File: config.mk
export PLATFORM = ihp-sg13g2
export DESIGN_NAME = lsu_mem_ctrl
export DESIGN_NICKNAME = d
export VERILOG_FILES = /design/src/rtl/lsu_mem_ctrl.sv
export SDC_FILE = /design/constraint.sdc
export NUM_CORES = 1
export LEC_CHECK = 0
export BUFFER_PORTS_ARGS = -buffer_cell sg13g2_buf_2
export CORE_ASPECT_RATIO = 1.1
export CORE_MARGIN = 25
export CORE_UTILIZATION = 50
export DETAILED_ROUTE_END_ITERATION = 16
export PLACE_DENSITY = 0.79
export SKIP_LAST_GASP = 1
export SLEW_MARGIN = 20
export SYNTH_ARGS = -nofsm -noshare
export SYNTH_HDL_FRONTEND = slang
export SYNTH_SLANG_ARGS = --single-unit
File: constraint.sdc
create_clock -name clk -period 5.85 [get_ports clk]
set_clock_uncertainty 0.15 [all_clocks]
set_input_delay 0.2925 -clock clk [delete_from_list [all_inputs] [get_ports clk]]
set_output_delay 0.2925 -clock clk [all_outputs]
set_load 0.03 [all_outputs]
File: src/rtl/lsu_mem_ctrl.sv
// ---------------------------------------------------------------------------
// lsu_mem_ctrl
//
// Load/store controller between the CPU memory-access stage and a word-mode
// data RAM. Byte and halfword stores are read-modify-write sequences, so the
// other bytes of the addressed word are preserved. Loads extract the
// addressed byte or halfword lane and sign- or zero-extend it. Misaligned
// accesses and the illegal size encoding complete with an error and do not
// touch the RAM.
//
// Ports
//   clk, reset        rising-edge clock, asynchronous active-high reset
//   req_valid/ready   CPU request handshake (ready only while idle)
//   req_we            1 = store, 0 = load
//   req_addr          byte address
//   req_wdata         store data, right-aligned
//   req_size          00 byte, 01 half, 10 word, 11 illegal
//   req_unsigned      1 = zero-extend load, 0 = sign-extend load
//   done              one-cycle completion pulse
//   rdata             load result, valid with done (0 for stores/errors)
//   err               valid with done, misaligned or illegal size
//   mem_we            RAM write enable (one cycle per store)
//   mem_addr          word-aligned RAM address
//   mem_wData         merged RAM write word
//   mem_rData         RAM combinational read data
//   mem_LSControl     RAM access mode, fixed to word
//   mem_SignControl   RAM sign control, fixed to 0
// ---------------------------------------------------------------------------
module lsu_mem_ctrl #(
    parameter int unsigned ADDR_W = 32
) (
    input  logic              clk,
    input  logic              reset,

    input  logic              req_valid,
    output logic              req_ready,
    input  logic              req_we,
    input  logic [ADDR_W-1:0] req_addr,
    input  logic [31:0]       req_wdata,
    input  logic [1:0]        req_size,
    input  logic              req_unsigned,

    output logic              done,
    output logic [31:0]       rdata,
    output logic              err,

    output logic              mem_we,
    output logic [ADDR_W-1:0] mem_addr,
    output logic [31:0]       mem_wData,
    input  logic [31:0]       mem_rData,
    output logic [1:0]        mem_LSControl,
    output logic              mem_SignControl
);

    localparam logic [1:0] SizeByte = 2'b00;
    localparam logic [1:0] SizeHalf = 2'b01;
    localparam logic [1:0] SizeWord = 2'b10;

    typedef enum logic [1:0] {
        StIdle,
        StRd,
        StWr,
        StResp
    } state_e;

    state_e state_q, state_d;

    logic [ADDR_W-1:0] addr_q;
    logic [31:0]       wdata_q;
    logic [1:0]        size_q;
    logic              unsigned_q;
    logic              we_q;
    logic              err_q;
    logic [31:0]       word_q;

    logic accept;
    logic req_bad;
    logic req_word_store;

    // -----------------------------------------------------------------------
    // Request decode
    // -----------------------------------------------------------------------
    assign accept = req_valid && (state_q == StIdle);

    always_comb begin
        req_bad = 1'b0;
        unique case (req_size)
            SizeByte: req_bad = 1'b0;
            SizeHalf: req_bad = req_addr[0];
            SizeWord: req_bad = (req_addr[1:0] != 2'b00);
            default:  req_bad = 1'b1;
        endcase
    end

    // An aligned word store overwrites the whole word, so no read is needed.
    assign req_word_store = req_we && (req_size == SizeWord);

    // -----------------------------------------------------------------------
    // FSM: state register
    // -----------------------------------------------------------------------
    always_ff @(posedge clk or posedge reset) begin
        if (reset) begin
            state_q <= StIdle;
        end else begin
            state_q <= state_d;
        end
    end

    // -----------------------------------------------------------------------
    // FSM: next state
    // -----------------------------------------------------------------------
    always_comb begin
        state_d = state_q;
        unique case (state_q)
            StIdle: begin
                if (accept) begin
                    if (req_bad) begin
                        state_d = StResp;
                    end else if (req_word_store) begin
                        state_d = StWr;
                    end else begin
                        state_d = StRd;
                    end
                end
            end
            StRd:    state_d = we_q ? StWr : StResp;
            StWr:    state_d = StResp;
            StResp:  state_d = StIdle;
            default: state_d = StIdle;
        endcase
    end

    // -----------------------------------------------------------------------
    // Request and read-data registers
    // -----------------------------------------------------------------------
    always_ff @(posedge clk or posedge reset) begin
        if (reset) begin
            addr_q     <= '0;
            wdata_q    <= '0;
            size_q     <= '0;
            unsigned_q <= 1'b0;
            we_q       <= 1'b0;
            err_q      <= 1'b0;
        end else if (accept) begin
            addr_q     <= req_addr;
            wdata_q    <= req_wdata;
            size_q     <= req_size;
            unsigned_q <= req_unsigned;
            we_q       <= req_we;
            err_q      <= req_bad;
        end
    end

    // The RAM read path terminates here; nothing downstream sees mem_rData
    // combinationally.
    always_ff @(posedge clk or posedge reset) begin
        if (reset) begin
            word_q <= '0;
        end else if (state_q == StRd) begin
            word_q <= mem_rData;
        end
    end

    // -----------------------------------------------------------------------
    // Store merge and load extraction
    // -----------------------------------------------------------------------
    logic [31:0] merged_word;
    logic [7:0]  byte_lane;
    logic [15:0] half_lane;
    logic [31:0] load_word;

    always_comb begin
        merged_word = word_q;
        unique case (size_q)
            SizeByte: merged_word[{addr_q[1:0], 3'b000} +: 8]  = wdata_q[7:0];
            SizeHalf: merged_word[{addr_q[1], 4'b0000} +: 16] = wdata_q[15:0];
            default:  merged_word = wdata_q;
        endcase
    end

    assign byte_lane = word_q[{addr_q[1:0], 3'b000} +: 8];
    assign half_lane = word_q[{addr_q[1], 4'b0000} +: 16];

    always_comb begin
        load_word = word_q;
        unique case (size_q)
            SizeByte: load_word = {{24{~unsigned_q & byte_lane[7]}}, byte_lane};
            SizeHalf: load_word = {{16{~unsigned_q & half_lane[15]}}, half_lane};
            default:  load_word = word_q;
        endcase
    end

    // -----------------------------------------------------------------------
    // FSM: outputs (state-decoded only, no path from req_*)
    // -----------------------------------------------------------------------
    always_comb begin
        req_ready = 1'b0;
        done      = 1'b0;
        err       = 1'b0;
        rdata     = '0;
        mem_we    = 1'b0;
        mem_wData = '0;
        unique case (state_q)
            StIdle: req_ready = 1'b1;
            StRd:   ;
            StWr: begin
                mem_we    = 1'b1;
                mem_wData = merged_word;
            end
            StResp: begin
                done = 1'b1;
                err  = err_q;
                if (!we_q && !err_q) begin
                    rdata = load_word;
                end
            end
            default: ;
        endcase
    end

    assign mem_addr        = {addr_q[ADDR_W-1:2], 2'b00};
    assign mem_LSControl   = 2'b10;
    assign mem_SignControl = 1'b0;

endmodule

After elaboration in Yosys (flattened, before gate mapping). Cells that the tools add are included. Widths: inputs -> output; s select.

Add/subtract/negate cells: 2. Eq/ne operators: 7. Shift-type cells: 6. Mux-type cells: 17. Bitwise gates (word level): 3. Reduce and logical (&&, ||, !) cells: 9.

Operators by type and width (count): $pmux 32 s2 (2); $mux 32 (3); $bwmux 32 (2); $shift 16x7->32 const A (1); $shift 8x7->32 const A (1); $shiftx 16x7->32 (1); $shiftx 32x6->16 (1); $shiftx 32x6->8 (1); $shiftx 8x7->32 (1); $neg 5->7 (2); $pmux 2 s4 (1); $eq 2x1->1 const B (3); $eq 2x2->1 const B (3); $logic_not 2->1 (3); $mux 2 (3); $mux 1 (5); $logic_and 1x1->1 (3); $pmux 1 s3 (1); $and 1x1->1 (2); $logic_not 1->1 (2); $ne 2x2->1 const B (1); $reduce_bool 2->1 (1); $not 1->1 (1).

Bits in registers: 103. Bits of input ports: 103.

Longest topological paths before layout. Gate-level depths: netlist of the first run.

Word-level depth: 6. Gate-level depth with buffers: 7. Depth with buffers taken out: 4.

Least setup slack after synthesis of the first run. Ideal clock, no wire load.

Path kind: register to output. From: register size_q[0]. To: output rdata[5]. Arrival time: 1.055 ns. Data required time: 5.408 ns. Path slack: 4.352 ns. Stages on the path, launching flop included: 8. Path through: dfrbpq_1 buf_16 nand2b_2 buf_8 nor3_2 buf_8 a221oi_1 a21oi_1.

Word-level cells in the longest chain between the ends: 4. Elaborated cells between the ends (all ways): 5.

RTL lines: start, declared (line 70) `logic [1:0] size_q;`; start signal, assigned (line 147) `size_q <= req_size;`; $eq 2x1->1 or $logic_not 2->1 (tied branches) (line 186) `unique case (size_q)`; $pmux 32 s2 (*) (line 186); $mux 32 (*) (line 213) `if (!we_q && !err_q) begin`; $mux 32 (*) (line 203) `unique case (state_q)`; end, declared (line 44) `output logic [31:0] rdata,`.

Every way passes the cells marked *; elsewhere a longest branch is shown, timed or not.

Worst setup path in the final report of the first run.
From: register addr_q[1]. To: output rdata[23].

Word-level cells in the longest chain between the ends: 5. Elaborated cells between the ends (all ways): 7.

RTL lines: start, declared (line 68) `logic [ADDR_W-1:0] addr_q;`; start signal, assigned (line 145) `addr_q <= req_addr;`; $shiftx 32x6->16 or $shiftx 32x6->8 (tied branches) (line 182, 181); $and 1x1->1, on equally long branches (line 188, 187); $pmux 32 s2 (*) (line 186); $mux 32 (*) (line 213); $mux 32 (*) (line 203).

Marks and branches as above.

==> results of run 1 <==
==> per-layer routing <==
metal   wire length [um]  track usage, %  up-vias  part of all wire [%]
Metal1                 -               -     2436                     -
Metal2             12700            22.2     2185                    48
Metal3             12300            15.5      193                    47
Metal4              1180           0.181        2                   4.5
Metal5                 6               0        -                 0.023
==> final cells by class <==
class / count / area (um^2)
Fill cell: 957 / 7400
Sequential cell: 103 / 5050
Multi-Input combinational cell: 368 / 4440
Timing Repair Buffer: 265 / 2290
Clock buffer: 17 / 749
Clock inverter: 9 / 49.0
Tie cell: 5 / 36.3
Inverter: 3 / 18.1
==> sequential cells by signal, indices dropped and copies added (netlist names) <==
name,count
err_q,1
wdata_q,32
addr_q,32
word_q,32
state_q,2
we_q,1
size_q,2
unsigned_q,1
==> where the power goes <==
part | total [uW] | switching, uW | internal [uW]
registers | 1680 | 237 | 1440
logic | 1480 | 825 | 651
clock network | 618 | 204 | 414
total | 3770 | 1270 | 2510
==> cell usage in the layout, fill, tap and decap left out, types with 14 or more instances in the layout <==
master	n
sg13g2_a21oi_1	66
sg13g2_a221oi_1	14
sg13g2_a22oi_1	28
sg13g2_buf_1	65
sg13g2_buf_16	16
sg13g2_buf_2	200
sg13g2_dfrbpq_1	103
sg13g2_mux2_1	110
sg13g2_nand2_1	58
sg13g2_nor2b_1	22
sg13g2_o21ai_1	14
==> cell families after synthesis <==
logic type / Yosys count / synth area share [%]
multiplexers: 110 / 19.5
flip-flops: 103 / 49.2
AND/OR/NAND/NOR: 123 / 10.2
other: 2 / 0.142
AO/OA/AOI/OAI: 135 / 13.7
buffers and inverters: 86 / 7.29
==> stage by stage <==
step                      util, %  instance area, um^2
final                        63.1                12600
after global routing         63.1                12600
after CTS                    63.1                12600
after detailed placement     59.1                11800
after global placement       59.1                11800
after floorplan                 -                10300
==> path summary, 6_finish.rpt <==
check | depth (start not counted) | slack, ps | end | startpoint
hold reg to reg | 1 | 170 | addr_q[31]$_DFFE_PP0P_ | addr_q[31]$_DFFE_PP0P_
setup / recovery | 8 | 3690 | rdata[23] | addr_q[1]$_DFFE_PP0P_
hold / removal | 2 | 30 | word_q[25]$_DFFE_PP0P_ | mem_rData[25]
setup reg to reg | 7 | 3740 | word_q[3]$_DFFE_PP0P_ | state_q[0]$_DFFE_PP0P_
min in group asynchronous | 2 | 110 | addr_q[27]$_DFFE_PP0P_ | reset
max in group asynchronous | 6 | 4440 | word_q[20]$_DFFE_PP0P_ | reset
==> results_tabular.tex, run 1 <==
\begin{tabular}{lr}
\hline
Metric & Value \\
\hline
\multicolumn{2}{l}{\textbf{Run status}} \\
Outcome & finished, violations left \\
Failing checks & max-fanout violations \\
\multicolumn{2}{l}{\textbf{Timing}} \\
Worst slew slack as a fraction of its limit & a little over four fifths \\
Final Hold Viols & 0 \\
Smallest setup slack after layout & around 3700 ps \\
Sum of negative setup slack & 0 ps \\
Number of setup violations in the final report & 0 \\
Timing-limited maximum frequency & about 460 MHz \\
RSZ-0062 raised after global routing & false \\
Max Slew Vio Count & 0 \\
Pins over their fanout limit & 1 \\
Post-route fraction of the period consumed by the critical path & between 30\% and 40\% \\
Worst Hold Slack & approximately 33 ps \\
Minimum period implied by the final worst setup slack & roughly 2200 ps \\
Transition time of the tightest slew-check pin & between 400 and 500 ps \\
\multicolumn{2}{l}{\textbf{Clocking}} \\
H-tree Lvls & 4 \\
Largest buffer count on any clock path & 2 \\
Setup bufs post-CTS & 0 \\
Clock sink total & between 100 and 150 \\
Later-pin clock latency in the skew report & 300 ps \\
Post-CTS clock slew at the launch and capture registers of the worst setup and hold paths & 30 ps \\
Post-CTS resize count & 0 \\
Number of CTS-inserted buffers & 17 \\
Library cell used as clock root buffer & sg13g2\_buf\_8 \\
Clock tree from TritonCTS & done \\
Number of hold buffers added after CTS & 0 \\
\multicolumn{2}{l}{\textbf{Route}} \\
Antenna-violating nets left & 0 \\
Detailed router's first-iteration violation count & roughly 360 \\
Total via count in the routed design & between 4000 and 5000 \\
Final routed DRC violation total & 0 \\
Total wire length & 26.2 mm \\
Routed via count divided by cell count & 6.25 \\
Routed length per placed instance & roughly 34 um \\
DRT Pass-1 Iters & 7 \\
\multicolumn{2}{l}{\textbf{Yosys}} \\
Sequential-to-total area share from yosys stat & between 40\% and 50\% \\
Post-Synthesis Mean Instance Area & $\sim$18 um\^{}2 \\
Yosys warning total & 1 \\
Ys flop type & sg13g2\_dfrbpq\_1 \\
Leading cell types by count after synthesis & 110 x sg13g2\_mux2\_1, 103 x sg13g2\_dfrbpq\_1, 66 x sg13g2\_a21oi\_1, 58 x sg13g2\_nand2\_1, 55 x sg13g2\_buf\_1 \\
Cell area after technology mapping & 10300 um\^{}2 \\
FF+latch count, synth & 103 \\
Cell types with the largest area share after synthesis & sg13g2\_dfrbpq\_1 49\%, sg13g2\_mux2\_1 19\%, sg13g2\_a21oi\_1 5.8\%, sg13g2\_nand2\_1 4.1\%, sg13g2\_buf\_1 3.9\% \\
Syn Inst Count & 559 \\
Most frequent cell after synthesis & sg13g2\_mux2\_1 \\
Top cell type's share of synthesized area & 49.2\% \\
Most area-hungry cell type in the Yosys netlist & sg13g2\_dfrbpq\_1 \\
Synth cell types & 29 \\
\multicolumn{2}{l}{\textbf{Place}} \\
HPWL after detailed placement & 22.0 mm \\
Cell count after placement & around 740 \\
Port-buffer cells & 200 \\
Weighted congestion at the end of routability-driven global placement & just under 0.6 \\
Worst Setup Slack post-DPL & 3790 ps \\
\multicolumn{2}{l}{\textbf{Layout}} \\
Count of antenna diodes in the layout & 0 \\
Share of final-layout standard cells stronger than drive strength 1 & roughly 29\% \\
Finished Layout Cells & 770 \\
Synthesis-to-layout area growth & 23.2\% \\
Number of nets in the finished design & approximately 870 \\
\multicolumn{2}{l}{\textbf{Die}} \\
Starting density of the core & between 50\% and 60\% \\
Die area & 37300 um\^{}2 \\
Die W & 187 um \\
Count of standard-cell rows & 39 \\
TAP cells & 0 \\
Count of boundary I/O pins & around 210 \\
Core Footprint & roughly 20000 um\^{}2 \\
Die height & roughly 200 um \\
\multicolumn{2}{l}{\textbf{Global routing}} \\
Antenna violations before repair & 0 \\
GRT Residual Overflow & 0 \\
First-pass GRT wire length & 37.6 mm \\
Largest net degree at the start of global routing & 17 \\
Via count of the first global-routing pass & 4985 \\
Total global-route track usage & under 10\% \\
\multicolumn{2}{l}{\textbf{Min path}} \\
Worst min-delay path category & in -> reg \\
\multicolumn{2}{l}{\textbf{Setup path}} \\
Start-to-end type of the worst setup path & reg -> out \\
Peak per-stage delay on the critical path & between 200 and 300 ps \\
Critical Path RT & between 5000 and 6000 ps \\
Buffer and inverter count on the worst path & 4 \\
Kind of cell adding the most delay to the critical path & buffers and inverters \\
Most common cell on crit path & sg13g2\_buf\_1 \\
CP cell instances & buf\_1 -> buf\_1 -> mux2\_1 -> mux2\_1 -> nand2\_2 -> buf\_1 -> a21oi\_1 -> buf\_2 \\
Critical Path End Type & output pin \\
Max Fanout on Critical Path & 8 \\
Worst Path Arrival & 1720 ps \\
Slowest stage cell, crit path & sg13g2\_dfrbpq\_1 \\
Nature of the critical path startpoint & register \\
\multicolumn{2}{l}{\textbf{Power}} \\
Power per cell area & approximately 300 nW/um\^{}2 \\
Static Leakage & between 0.5 and 0.6 uW \\
Overall power after layout & 3770 uW \\
Peak VDD IR & $\sim$0.019 V \\
\multicolumn{2}{l}{\textbf{Run}} \\
Number of max-capacitance violations reported & 0 \\
\hline
\end{tabular}
No activity file was read; power rests on OpenSTA's default activity.
==> run 2: changes to the inputs <==
- ABC_AREA: unset -> 1
- clock period: 5.85 -> 2 ns (I/O delays scaled with it)
==> results_tabular.tex, run 2 <==
\begin{tabular}{lr}
\hline
Metric & Value \\
\hline
\multicolumn{2}{l}{\textbf{Run status}} \\
Outcome & finished, violations left \\
Failing checks & max-fanout violations \\
\multicolumn{2}{l}{\textbf{Yosys}} \\
Ys flop type & sg13g2\_dfrbpq\_1 \\
Cell types with the largest area share after synthesis & sg13g2\_dfrbpq\_1 50\%, sg13g2\_mux2\_1 14\%, sg13g2\_a21oi\_1 5.9\%, sg13g2\_nand2\_1 4.4\%, sg13g2\_buf\_1 3.6\% \\
Syn Inst Count & 615 (+10\%) \\
Most area-hungry cell type in the Yosys netlist & sg13g2\_dfrbpq\_1 \\
Cell area after technology mapping & 10200 um\^{}2 (-0.71\%) \\
Top cell type's share of synthesized area & 49.6\% (+0.35 points) \\
Post-Synthesis Mean Instance Area & 16.6 um\^{}2 (-9.7\%) \\
Most frequent cell after synthesis & sg13g2\_dfrbpq\_1 \\
Yosys warning total & 1 (unchanged) \\
FF+latch count, synth & 103 (unchanged) \\
Leading cell types by count after synthesis & 103 x sg13g2\_dfrbpq\_1, 79 x sg13g2\_mux2\_1, 66 x sg13g2\_a21oi\_1, 62 x sg13g2\_nand2\_1, 51 x sg13g2\_buf\_1 \\
Synth cell types & 26 (-10\%) \\
Sequential-to-total area share from yosys stat & 49.6\% (+0.35 points) \\
\multicolumn{2}{l}{\textbf{Die}} \\
Core Footprint & 20000 um\^{}2 (-0.35\%) \\
Die height & 200 um (-0.26\%) \\
Count of standard-cell rows & 39 (unchanged) \\
TAP cells & 0 (unchanged) \\
Die area & 37100 um\^{}2 (-0.52\%) \\
Die W & 186 um (-0.26\%) \\
Starting density of the core & 51.0\% (-0.18 points) \\
Count of boundary I/O pins & 206 (unchanged) \\
\multicolumn{2}{l}{\textbf{Clocking}} \\
Clock sink total & 103 (unchanged) \\
Later-pin clock latency in the skew report & 300 ps (about the same) \\
Library cell used as clock root buffer & sg13g2\_buf\_8 \\
Number of CTS-inserted buffers & 17 (unchanged) \\
Largest buffer count on any clock path & 2 (unchanged) \\
Clock tree from TritonCTS & done \\
Setup bufs post-CTS & 0 (unchanged) \\
Post-CTS clock slew at the launch and capture registers of the worst setup and hold paths & 30 ps (about the same) \\
H-tree Lvls & 4 (unchanged) \\
\multicolumn{2}{l}{\textbf{Layout}} \\
Sequential Area & 5050 um\^{}2 (unchanged) \\
Share of final-layout standard cells stronger than drive strength 1 & 26.4\% (-2.5 points) \\
Largest registers ranked by flip-flop count & addr\_q: 32 flops, wdata\_q: 32 flops, word\_q: 32 flops \\
Number of nets in the finished design & 1046 (+21\%) \\
Top library cells by usage in the layout, fill and taps aside & 203 x sg13g2\_buf\_2, 105 x sg13g2\_dlygate4sd3\_1, 103 x sg13g2\_dfrbpq\_1, 79 x sg13g2\_mux2\_1, 67 x sg13g2\_buf\_1 \\
Filler cells & 847 (-11\%) \\
Synthesis-to-layout area growth & 42.2\% \\
Most common library cell in the layout ignoring fill and taps & sg13g2\_buf\_2 \\
Area of the multi-input gates & 4230 um\^{}2 (-4.8\%) \\
Count of antenna diodes in the layout & 0 (unchanged) \\
\multicolumn{2}{l}{\textbf{Setup path}} \\
Flop-to-flop setup slack & 570 ps (-3170 ps) \\
Critical Path End Type & output pin \\
Most common cell on crit path & sg13g2\_buf\_1 \\
Start-to-end type of the worst setup path & reg -> out \\
CP cell instances & buf\_1 -> buf\_1 -> buf\_1 -> buf\_1 -> a22oi\_1 -> a21oi\_1 -> buf\_2 \\
Kind of cell adding the most delay to the critical path & buffers and inverters \\
Critical R2R Launch & state\_q[1]\$\_DFFE\_PP0P\_ \\
Worst Path Arrival & 1610 ps (-110 ps) \\
Buffer and inverter count on the worst path & 5 (+1) \\
Peak per-stage delay on the critical path & 250 ps (about the same) \\
Nature of the critical path startpoint & register \\
Endpoint of the lowest-slack register-to-register path & state\_q[0]\$\_DFFE\_PP0P\_ \\
Cell count of the worst reg-to-reg path & 7 (unchanged) \\
Slowest stage cell, crit path & sg13g2\_dfrbpq\_1 \\
Critical Path RT & 1750 ps (-3660 ps) \\
Total number of cells along the worst setup path & 7 (-1) \\
Max Fanout on Critical Path & 7 (-1) \\
\multicolumn{2}{l}{\textbf{Route}} \\
Detailed router's first-iteration violation count & 490 (+37\%) \\
Routed via count divided by cell count & 6.13 (-1.9\%) \\
Routed length per placed instance & 33.3 um (-2.0\%) \\
Antenna-violating nets left & 0 (unchanged) \\
Total wire length & 31.6 mm (+21\%) \\
DRT Pass-1 Iters & 5 (-2) \\
Final routed DRC violation total & 0 (unchanged) \\
Total via count in the routed design & 5828 (+21\%) \\
\multicolumn{2}{l}{\textbf{Power}} \\
Peak VDD IR & 0.0283 V (+50\%) \\
Power per cell area & 780 nW/um\^{}2 (+160\%) \\
Static Leakage & 0.483 uW (-15\%) \\
\multicolumn{2}{l}{\textbf{Place}} \\
Port-buffer cells & 200 (unchanged) \\
Worst Setup Slack post-DPL & 474 ps (-3310 ps) \\
Weighted congestion at the end of routability-driven global placement & 0.601 (+4.0\%) \\
HPWL after detailed placement & 23.8 mm (+8.1\%) \\
\multicolumn{2}{l}{\textbf{Timing}} \\
Timing-limited maximum frequency & $\sim$540 MHz \\
Final Hold Viols & 0 (unchanged) \\
Transition time of the tightest slew-check pin & 266 ps (-145 ps) \\
Post-route fraction of the period consumed by the critical path & just over 90\% \\
Sum of negative setup slack & 0 ps (unchanged) \\
Number of setup violations in the final report & 0 (unchanged) \\
Minimum period implied by the final worst setup slack & 1860 ps \\
Pins over their fanout limit & 1 (unchanged) \\
Worst slew slack as a fraction of its limit & 89.4\% (+5.8 points) \\
Smallest setup slack after layout & 136 ps (-3550 ps) \\
Max Slew Vio Count & 0 (unchanged) \\
RSZ-0062 raised after global routing & false \\
\multicolumn{2}{l}{\textbf{Global routing}} \\
GRT Residual Overflow & 0 (unchanged) \\
Largest net degree at the start of global routing & 17 (unchanged) \\
First-pass GRT wire length & 45.9 mm (+22\%) \\
Via count of the first global-routing pass & 5913 (+19\%) \\
Antenna violations before repair & 0 (unchanged) \\
Total global-route track usage & 11.4\% (+2.1 points) \\
\multicolumn{2}{l}{\textbf{Run}} \\
Number of max-capacitance violations reported & 0 (unchanged) \\
\multicolumn{2}{l}{\textbf{Min path}} \\
Number of cells on the worst hold path & 1 (-1) \\
Worst-case hold path end point & wdata\_q[29]\$\_DFFE\_PP0P\_ \\
Worst min-delay path category & reg -> reg \\
Start point of the worst min-delay path & wdata\_q[29]\$\_DFFE\_PP0P\_ \\
\hline
\end{tabular}
run 2: worst max path at each step:
stage                                from                     to  slack [ps]
finish              size_q[1]$_DFFE_PP0P_              rdata[12]         140
global route        size_q[1]$_DFFE_PP0P_              rdata[11]          10
CTS                 addr_q[1]$_DFFE_PP0P_              rdata[26]         150
detailed placement  size_q[1]$_DFFE_PP0P_              rdata[12]         470
global placement    addr_q[1]$_DFFE_PP0P_              rdata[22]         540
floorplan                           reset  addr_q[0]$_DFFE_PP0P_         640
run 2: area by class of cell:
| cell class | count | area share, % |
|---|---|---|
| clock buffers | 17 | 5.18 |
| tie cells | 5 | 0.251 |
| flip-flops and latches | 103 | 34.9 |
| repair buffers | 376 | 28.0 |
| inverters | 53 | 2.12 |
| clock inverters | 9 | 0.338 |
| multi-input cells | 387 | 29.2 |
run 2: stage by stage:
step                power, uW  instance area [um^2]  hold WS (ps)  std cells  util (%)
floorplan                7750                 10200          64.1        618         -
global placement         9050                 12000           127        819      59.9
detailed placement       9200                 12000           130        819      59.9
CTS                     11200                 14500           169        950      72.5
global route            11800                 14500           183        950      72.5
finish                  11300                 14500           173        950      72.5
run 2: cell families after synthesis:
logic type	count (synthesis)	synth area share, %
buf+inv	123	8.72
simple gates	175	14.6
other cells	2	0.143
compound gates	133	12.9
mux	79	14.1
flops	103	49.6
run 2: timing repair:
action | CTS | global route
resized for setup | 0 | 1
endpoints found under the setup margin | 0 | 2
endpoints found under the hold margin | 104 | 0
hold buffers | 105 | 0
run 2: report_power, final:
part | total [uW] | internal (uW) | switching, uW
logic | 4610 | 1850 | 2760
clock network | 1820 | 1210 | 610
registers | 4860 | 4200 | 662
total | 11300 | 7260 | 4030
run 2: worst reg2reg max path: cells and delay by family, from the launching register on:
family | cells | stage delay, ps
buffers and inverters | 4 | 660
DFF | 1 | 190
and+or+nand+nor | 1 | 150
AOI/OAI and AO/OA | 2 | 150
run 2: metal layers:
layer | GRT usage (%) | routed length [um] | up-vias | share of wire (%)
Metal5 | 0 | 20 | - | 0.063
Metal4 | 0.827 | 2230 | 4 | 7.0
Metal3 | 17.3 | 13600 | 307 | 43
Metal2 | 28.9 | 15800 | 2696 | 50
Metal1 | - | - | 2821 | -
==> run 3: changes to the inputs <==
--- a/constraint.sdc
+++ b/constraint.sdc
@@ -4,2 +4,2 @@
 set_output_delay 0.1 -clock clk [all_outputs]
-set_load 0.03 [all_outputs]
+set_load 0.005 [all_outputs]
==> results_tabular.tex, run 3 (synthesized netlist as in run 2, its figures left out) <==
\begin{tabular}{lr}
\hline
Metric & Value \\
\hline
\multicolumn{2}{l}{\textbf{Timing}} \\
Worst slew slack as a fraction of its limit & 88.7\% (-0.66 points) \\
Final Hold Viols & 0 (unchanged) \\
Transition time of the tightest slew-check pin & 283 ps (+16.4 ps) \\
Timing-limited maximum frequency & 542 MHz (+0.97\%) \\
RSZ-0062 raised after global routing & false \\
Pins over their fanout limit & 1 (unchanged) \\
Number of setup violations in the final report & 0 (unchanged) \\
Smallest setup slack after layout & 154 ps (+17.9 ps) \\
Post-route fraction of the period consumed by the critical path & 92.3\% (-0.90 points) \\
Minimum period implied by the final worst setup slack & 1850 ps (-17.9 ps) \\
Max Slew Vio Count & 0 (unchanged) \\
Sum of negative setup slack & 0 ps (unchanged) \\
\multicolumn{2}{l}{\textbf{Route}} \\
Antenna-violating nets left & 0 (unchanged) \\
Total via count in the routed design & 5753 (-1.3\%) \\
DRT Pass-1 Iters & 4 (-1) \\
Detailed router's first-iteration violation count & 419 (-14\%) \\
Metal3 Routed Length & 13.9 mm (+1.7\%) \\
Wire length the detailed router placed on Metal2 & 15.5 mm (-1.7\%) \\
Routed via count divided by cell count & 6.04 (-1.5\%) \\
Final routed DRC violation total & 0 (unchanged) \\
Routed length per placed instance & 32.7 um (-1.9\%) \\
Total wire length & 31.1 mm (-1.7\%) \\
Amount of wire on Metal4 after detailed routing & 1.74 mm (-22\%) \\
\multicolumn{2}{l}{\textbf{Setup path}} \\
Endpoint of the lowest-slack register-to-register path & we\_q\$\_DFFE\_PP0P\_ \\
CP cell instances & inv\_2 -> buf\_1 -> a21oi\_1 -> nor3\_2 -> buf\_1 -> nor3\_1 -> nor2b\_2 -> buf\_2 \\
Nature of the critical path startpoint & register \\
Critical Path RT & 1750 ps (about the same) \\
Worst Path Arrival & 1600 ps (about the same) \\
Slowest stage cell, crit path & sg13g2\_nor3\_2 \\
Critical R2R Launch & state\_q[0]\$\_DFFE\_PP0P\_ \\
Total number of cells along the worst setup path & 8 (+1) \\
Flop-to-flop setup slack & 230 ps (-340 ps) \\
Critical Path End Type & output pin \\
Max Fanout on Critical Path & 8 (+1) \\
Kind of cell adding the most delay to the critical path & buffers and inverters \\
Buffer and inverter count on the worst path & 4 (-1) \\
Start-to-end type of the worst setup path & reg -> out \\
Most common cell on crit path & sg13g2\_buf\_1 \\
Cell count of the worst reg-to-reg path & 6 (-1) \\
Peak per-stage delay on the critical path & 270 ps (+20 ps) \\
\multicolumn{2}{l}{\textbf{Min path}} \\
Worst min-delay path category & in -> async \\
\multicolumn{2}{l}{\textbf{Die}} \\
Die height & 200 um (unchanged) \\
Count of boundary I/O pins & 206 (unchanged) \\
Count of standard-cell rows & 39 (unchanged) \\
TAP cells & 0 (unchanged) \\
Starting density of the core & 51.0\% (unchanged) \\
Die area & 37100 um\^{}2 (unchanged) \\
Core Footprint & 20000 um\^{}2 (unchanged) \\
Die W & 186 um (unchanged) \\
\multicolumn{2}{l}{\textbf{Power}} \\
Peak VDD IR & 0.00847 V (-70\%) \\
Overall power after layout & 10500 uW (-6.6\%) \\
Static Leakage & 0.485 uW (+0.34\%) \\
Power per cell area & 728 nW/um\^{}2 (-6.6\%) \\
\multicolumn{2}{l}{\textbf{Layout}} \\
Final core utilization & 72.6\% (about the same) \\
Synthesis-to-layout area growth & 42.3\% (about the same) \\
Area of the multi-input gates & 4230 um\^{}2 (unchanged) \\
Filler cells & 831 (-1.9\%) \\
Count of antenna diodes in the layout & 0 (unchanged) \\
Sequential Area & 5050 um\^{}2 (unchanged) \\
Finished Layout Cells & 952 (+0.21\%) \\
Largest registers ranked by flip-flop count & addr\_q: 32 flops, wdata\_q: 32 flops, word\_q: 32 flops \\
Most common library cell in the layout ignoring fill and taps & sg13g2\_buf\_2 \\
Number of nets in the finished design & 1048 (+0.19\%) \\
Top library cells by usage in the layout, fill and taps aside & 204 x sg13g2\_buf\_2, 105 x sg13g2\_dlygate4sd3\_1, 103 x sg13g2\_dfrbpq\_1, 79 x sg13g2\_mux2\_1, 69 x sg13g2\_buf\_1 \\
Share of final-layout standard cells stronger than drive strength 1 & 26.4\% (-0.056 points) \\
\multicolumn{2}{l}{\textbf{Place}} \\
Cell count after placement & 821 (+0.24\%) \\
Port-buffer cells & 200 (unchanged) \\
Weighted congestion at the end of routability-driven global placement & 0.617 (+2.5\%) \\
Worst Setup Slack post-DPL & 443 ps (-31.3 ps) \\
HPWL after detailed placement & 23.3 mm (-2.1\%) \\
\multicolumn{2}{l}{\textbf{Clocking}} \\
Later-pin clock latency in the skew report & 300 ps (about the same) \\
Clock tree from TritonCTS & done \\
Setup bufs post-CTS & 0 (unchanged) \\
Library cell used as clock root buffer & sg13g2\_buf\_8 \\
H-tree Lvls & 4 (unchanged) \\
Post-CTS clock slew at the launch and capture registers of the worst setup and hold paths & 30 ps (about the same) \\
Number of CTS-inserted buffers & 17 (unchanged) \\
Clock sink total & 103 (unchanged) \\
Largest buffer count on any clock path & 2 (unchanged) \\
\multicolumn{2}{l}{\textbf{Global routing}} \\
Via count of the first global-routing pass & 5948 (+0.59\%) \\
GRT Residual Overflow & 0 (unchanged) \\
First-pass GRT wire length & 45.4 mm (-1.1\%) \\
Largest net degree at the start of global routing & 17 (unchanged) \\
Antenna violations before repair & 0 (unchanged) \\
Total global-route track usage & 11.3\% (-0.14 points) \\
\multicolumn{2}{l}{\textbf{Run}} \\
Number of max-capacitance violations reported & 0 (unchanged) \\
\multicolumn{2}{l}{\textbf{Run status}} \\
Outcome & finished, violations left \\
Failing checks & max-fanout violations \\
\hline
\end{tabular}
[run 3: changes by cell type in the layout (fill, tap and decap cells not counted), sizes merged]
| cell | previous run | this run |
|---|---|---|
| buf | 288 | 290 |
[run 3: per-stage QoR]
step                hold WS [ps]  instance area [um^2]
floorplan                   64.1                 10200
global placement             128                 12000
detailed placement           129                 12000
CTS                         41.0                 14500
global route                48.9                 14500
finish                      60.6                 14500
[run 3: tightest hold or removal path, cell delays in order]
cell	delay [ps]
sg13g2_buf_2	70
sg13g2_inv_2	80
sg13g2_buf_1	140
[run 3: final cells by class]
| cell class | count | area share [%] |
|---|---|---|
| tie | 5 | 0.251 |
| clock buffer | 17 | 5.17 |
| clock inverter | 9 | 0.338 |
| multi-input combinational | 387 | 29.2 |
| inverter | 53 | 2.12 |
| timing repair buffer | 378 | 28.1 |
| sequential | 103 | 34.8 |
[run 3: timing repair]
action                                 CTS  global route
hold buffers                           105             0
endpoints found under the hold margin  102             0
setup endpoints to repair                0             6
gates resized for setup                  0             2
[run 3: routing by layer]
metal	track usage [%]	vias up	share of wire, %
Metal1	-	2812	-
Metal2	27.7	2714	50
Metal3	17.5	223	45
Metal4	1.08	4	5.6
Metal5	0	-	0.039
[run 3: worst max-delay path by stage]
stage                                from               endpoint
floorplan                           reset  addr_q[0]$_DFFE_PP0P_
global placement    addr_q[1]$_DFFE_PP0P_          mem_wData[27]
detailed placement  addr_q[1]$_DFFE_PP0P_          mem_wData[27]
CTS                 addr_q[1]$_DFFE_PP0P_          mem_wData[27]
global route        addr_q[1]$_DFFE_PP0P_              rdata[28]
finish              addr_q[1]$_DFFE_PP0P_              rdata[28]
[run 3: where the power goes]
group          switching (uW)  internal (uW)
combinational            2030           1840
sequential                649           4200
clock                     620           1210
total                    3300           7250
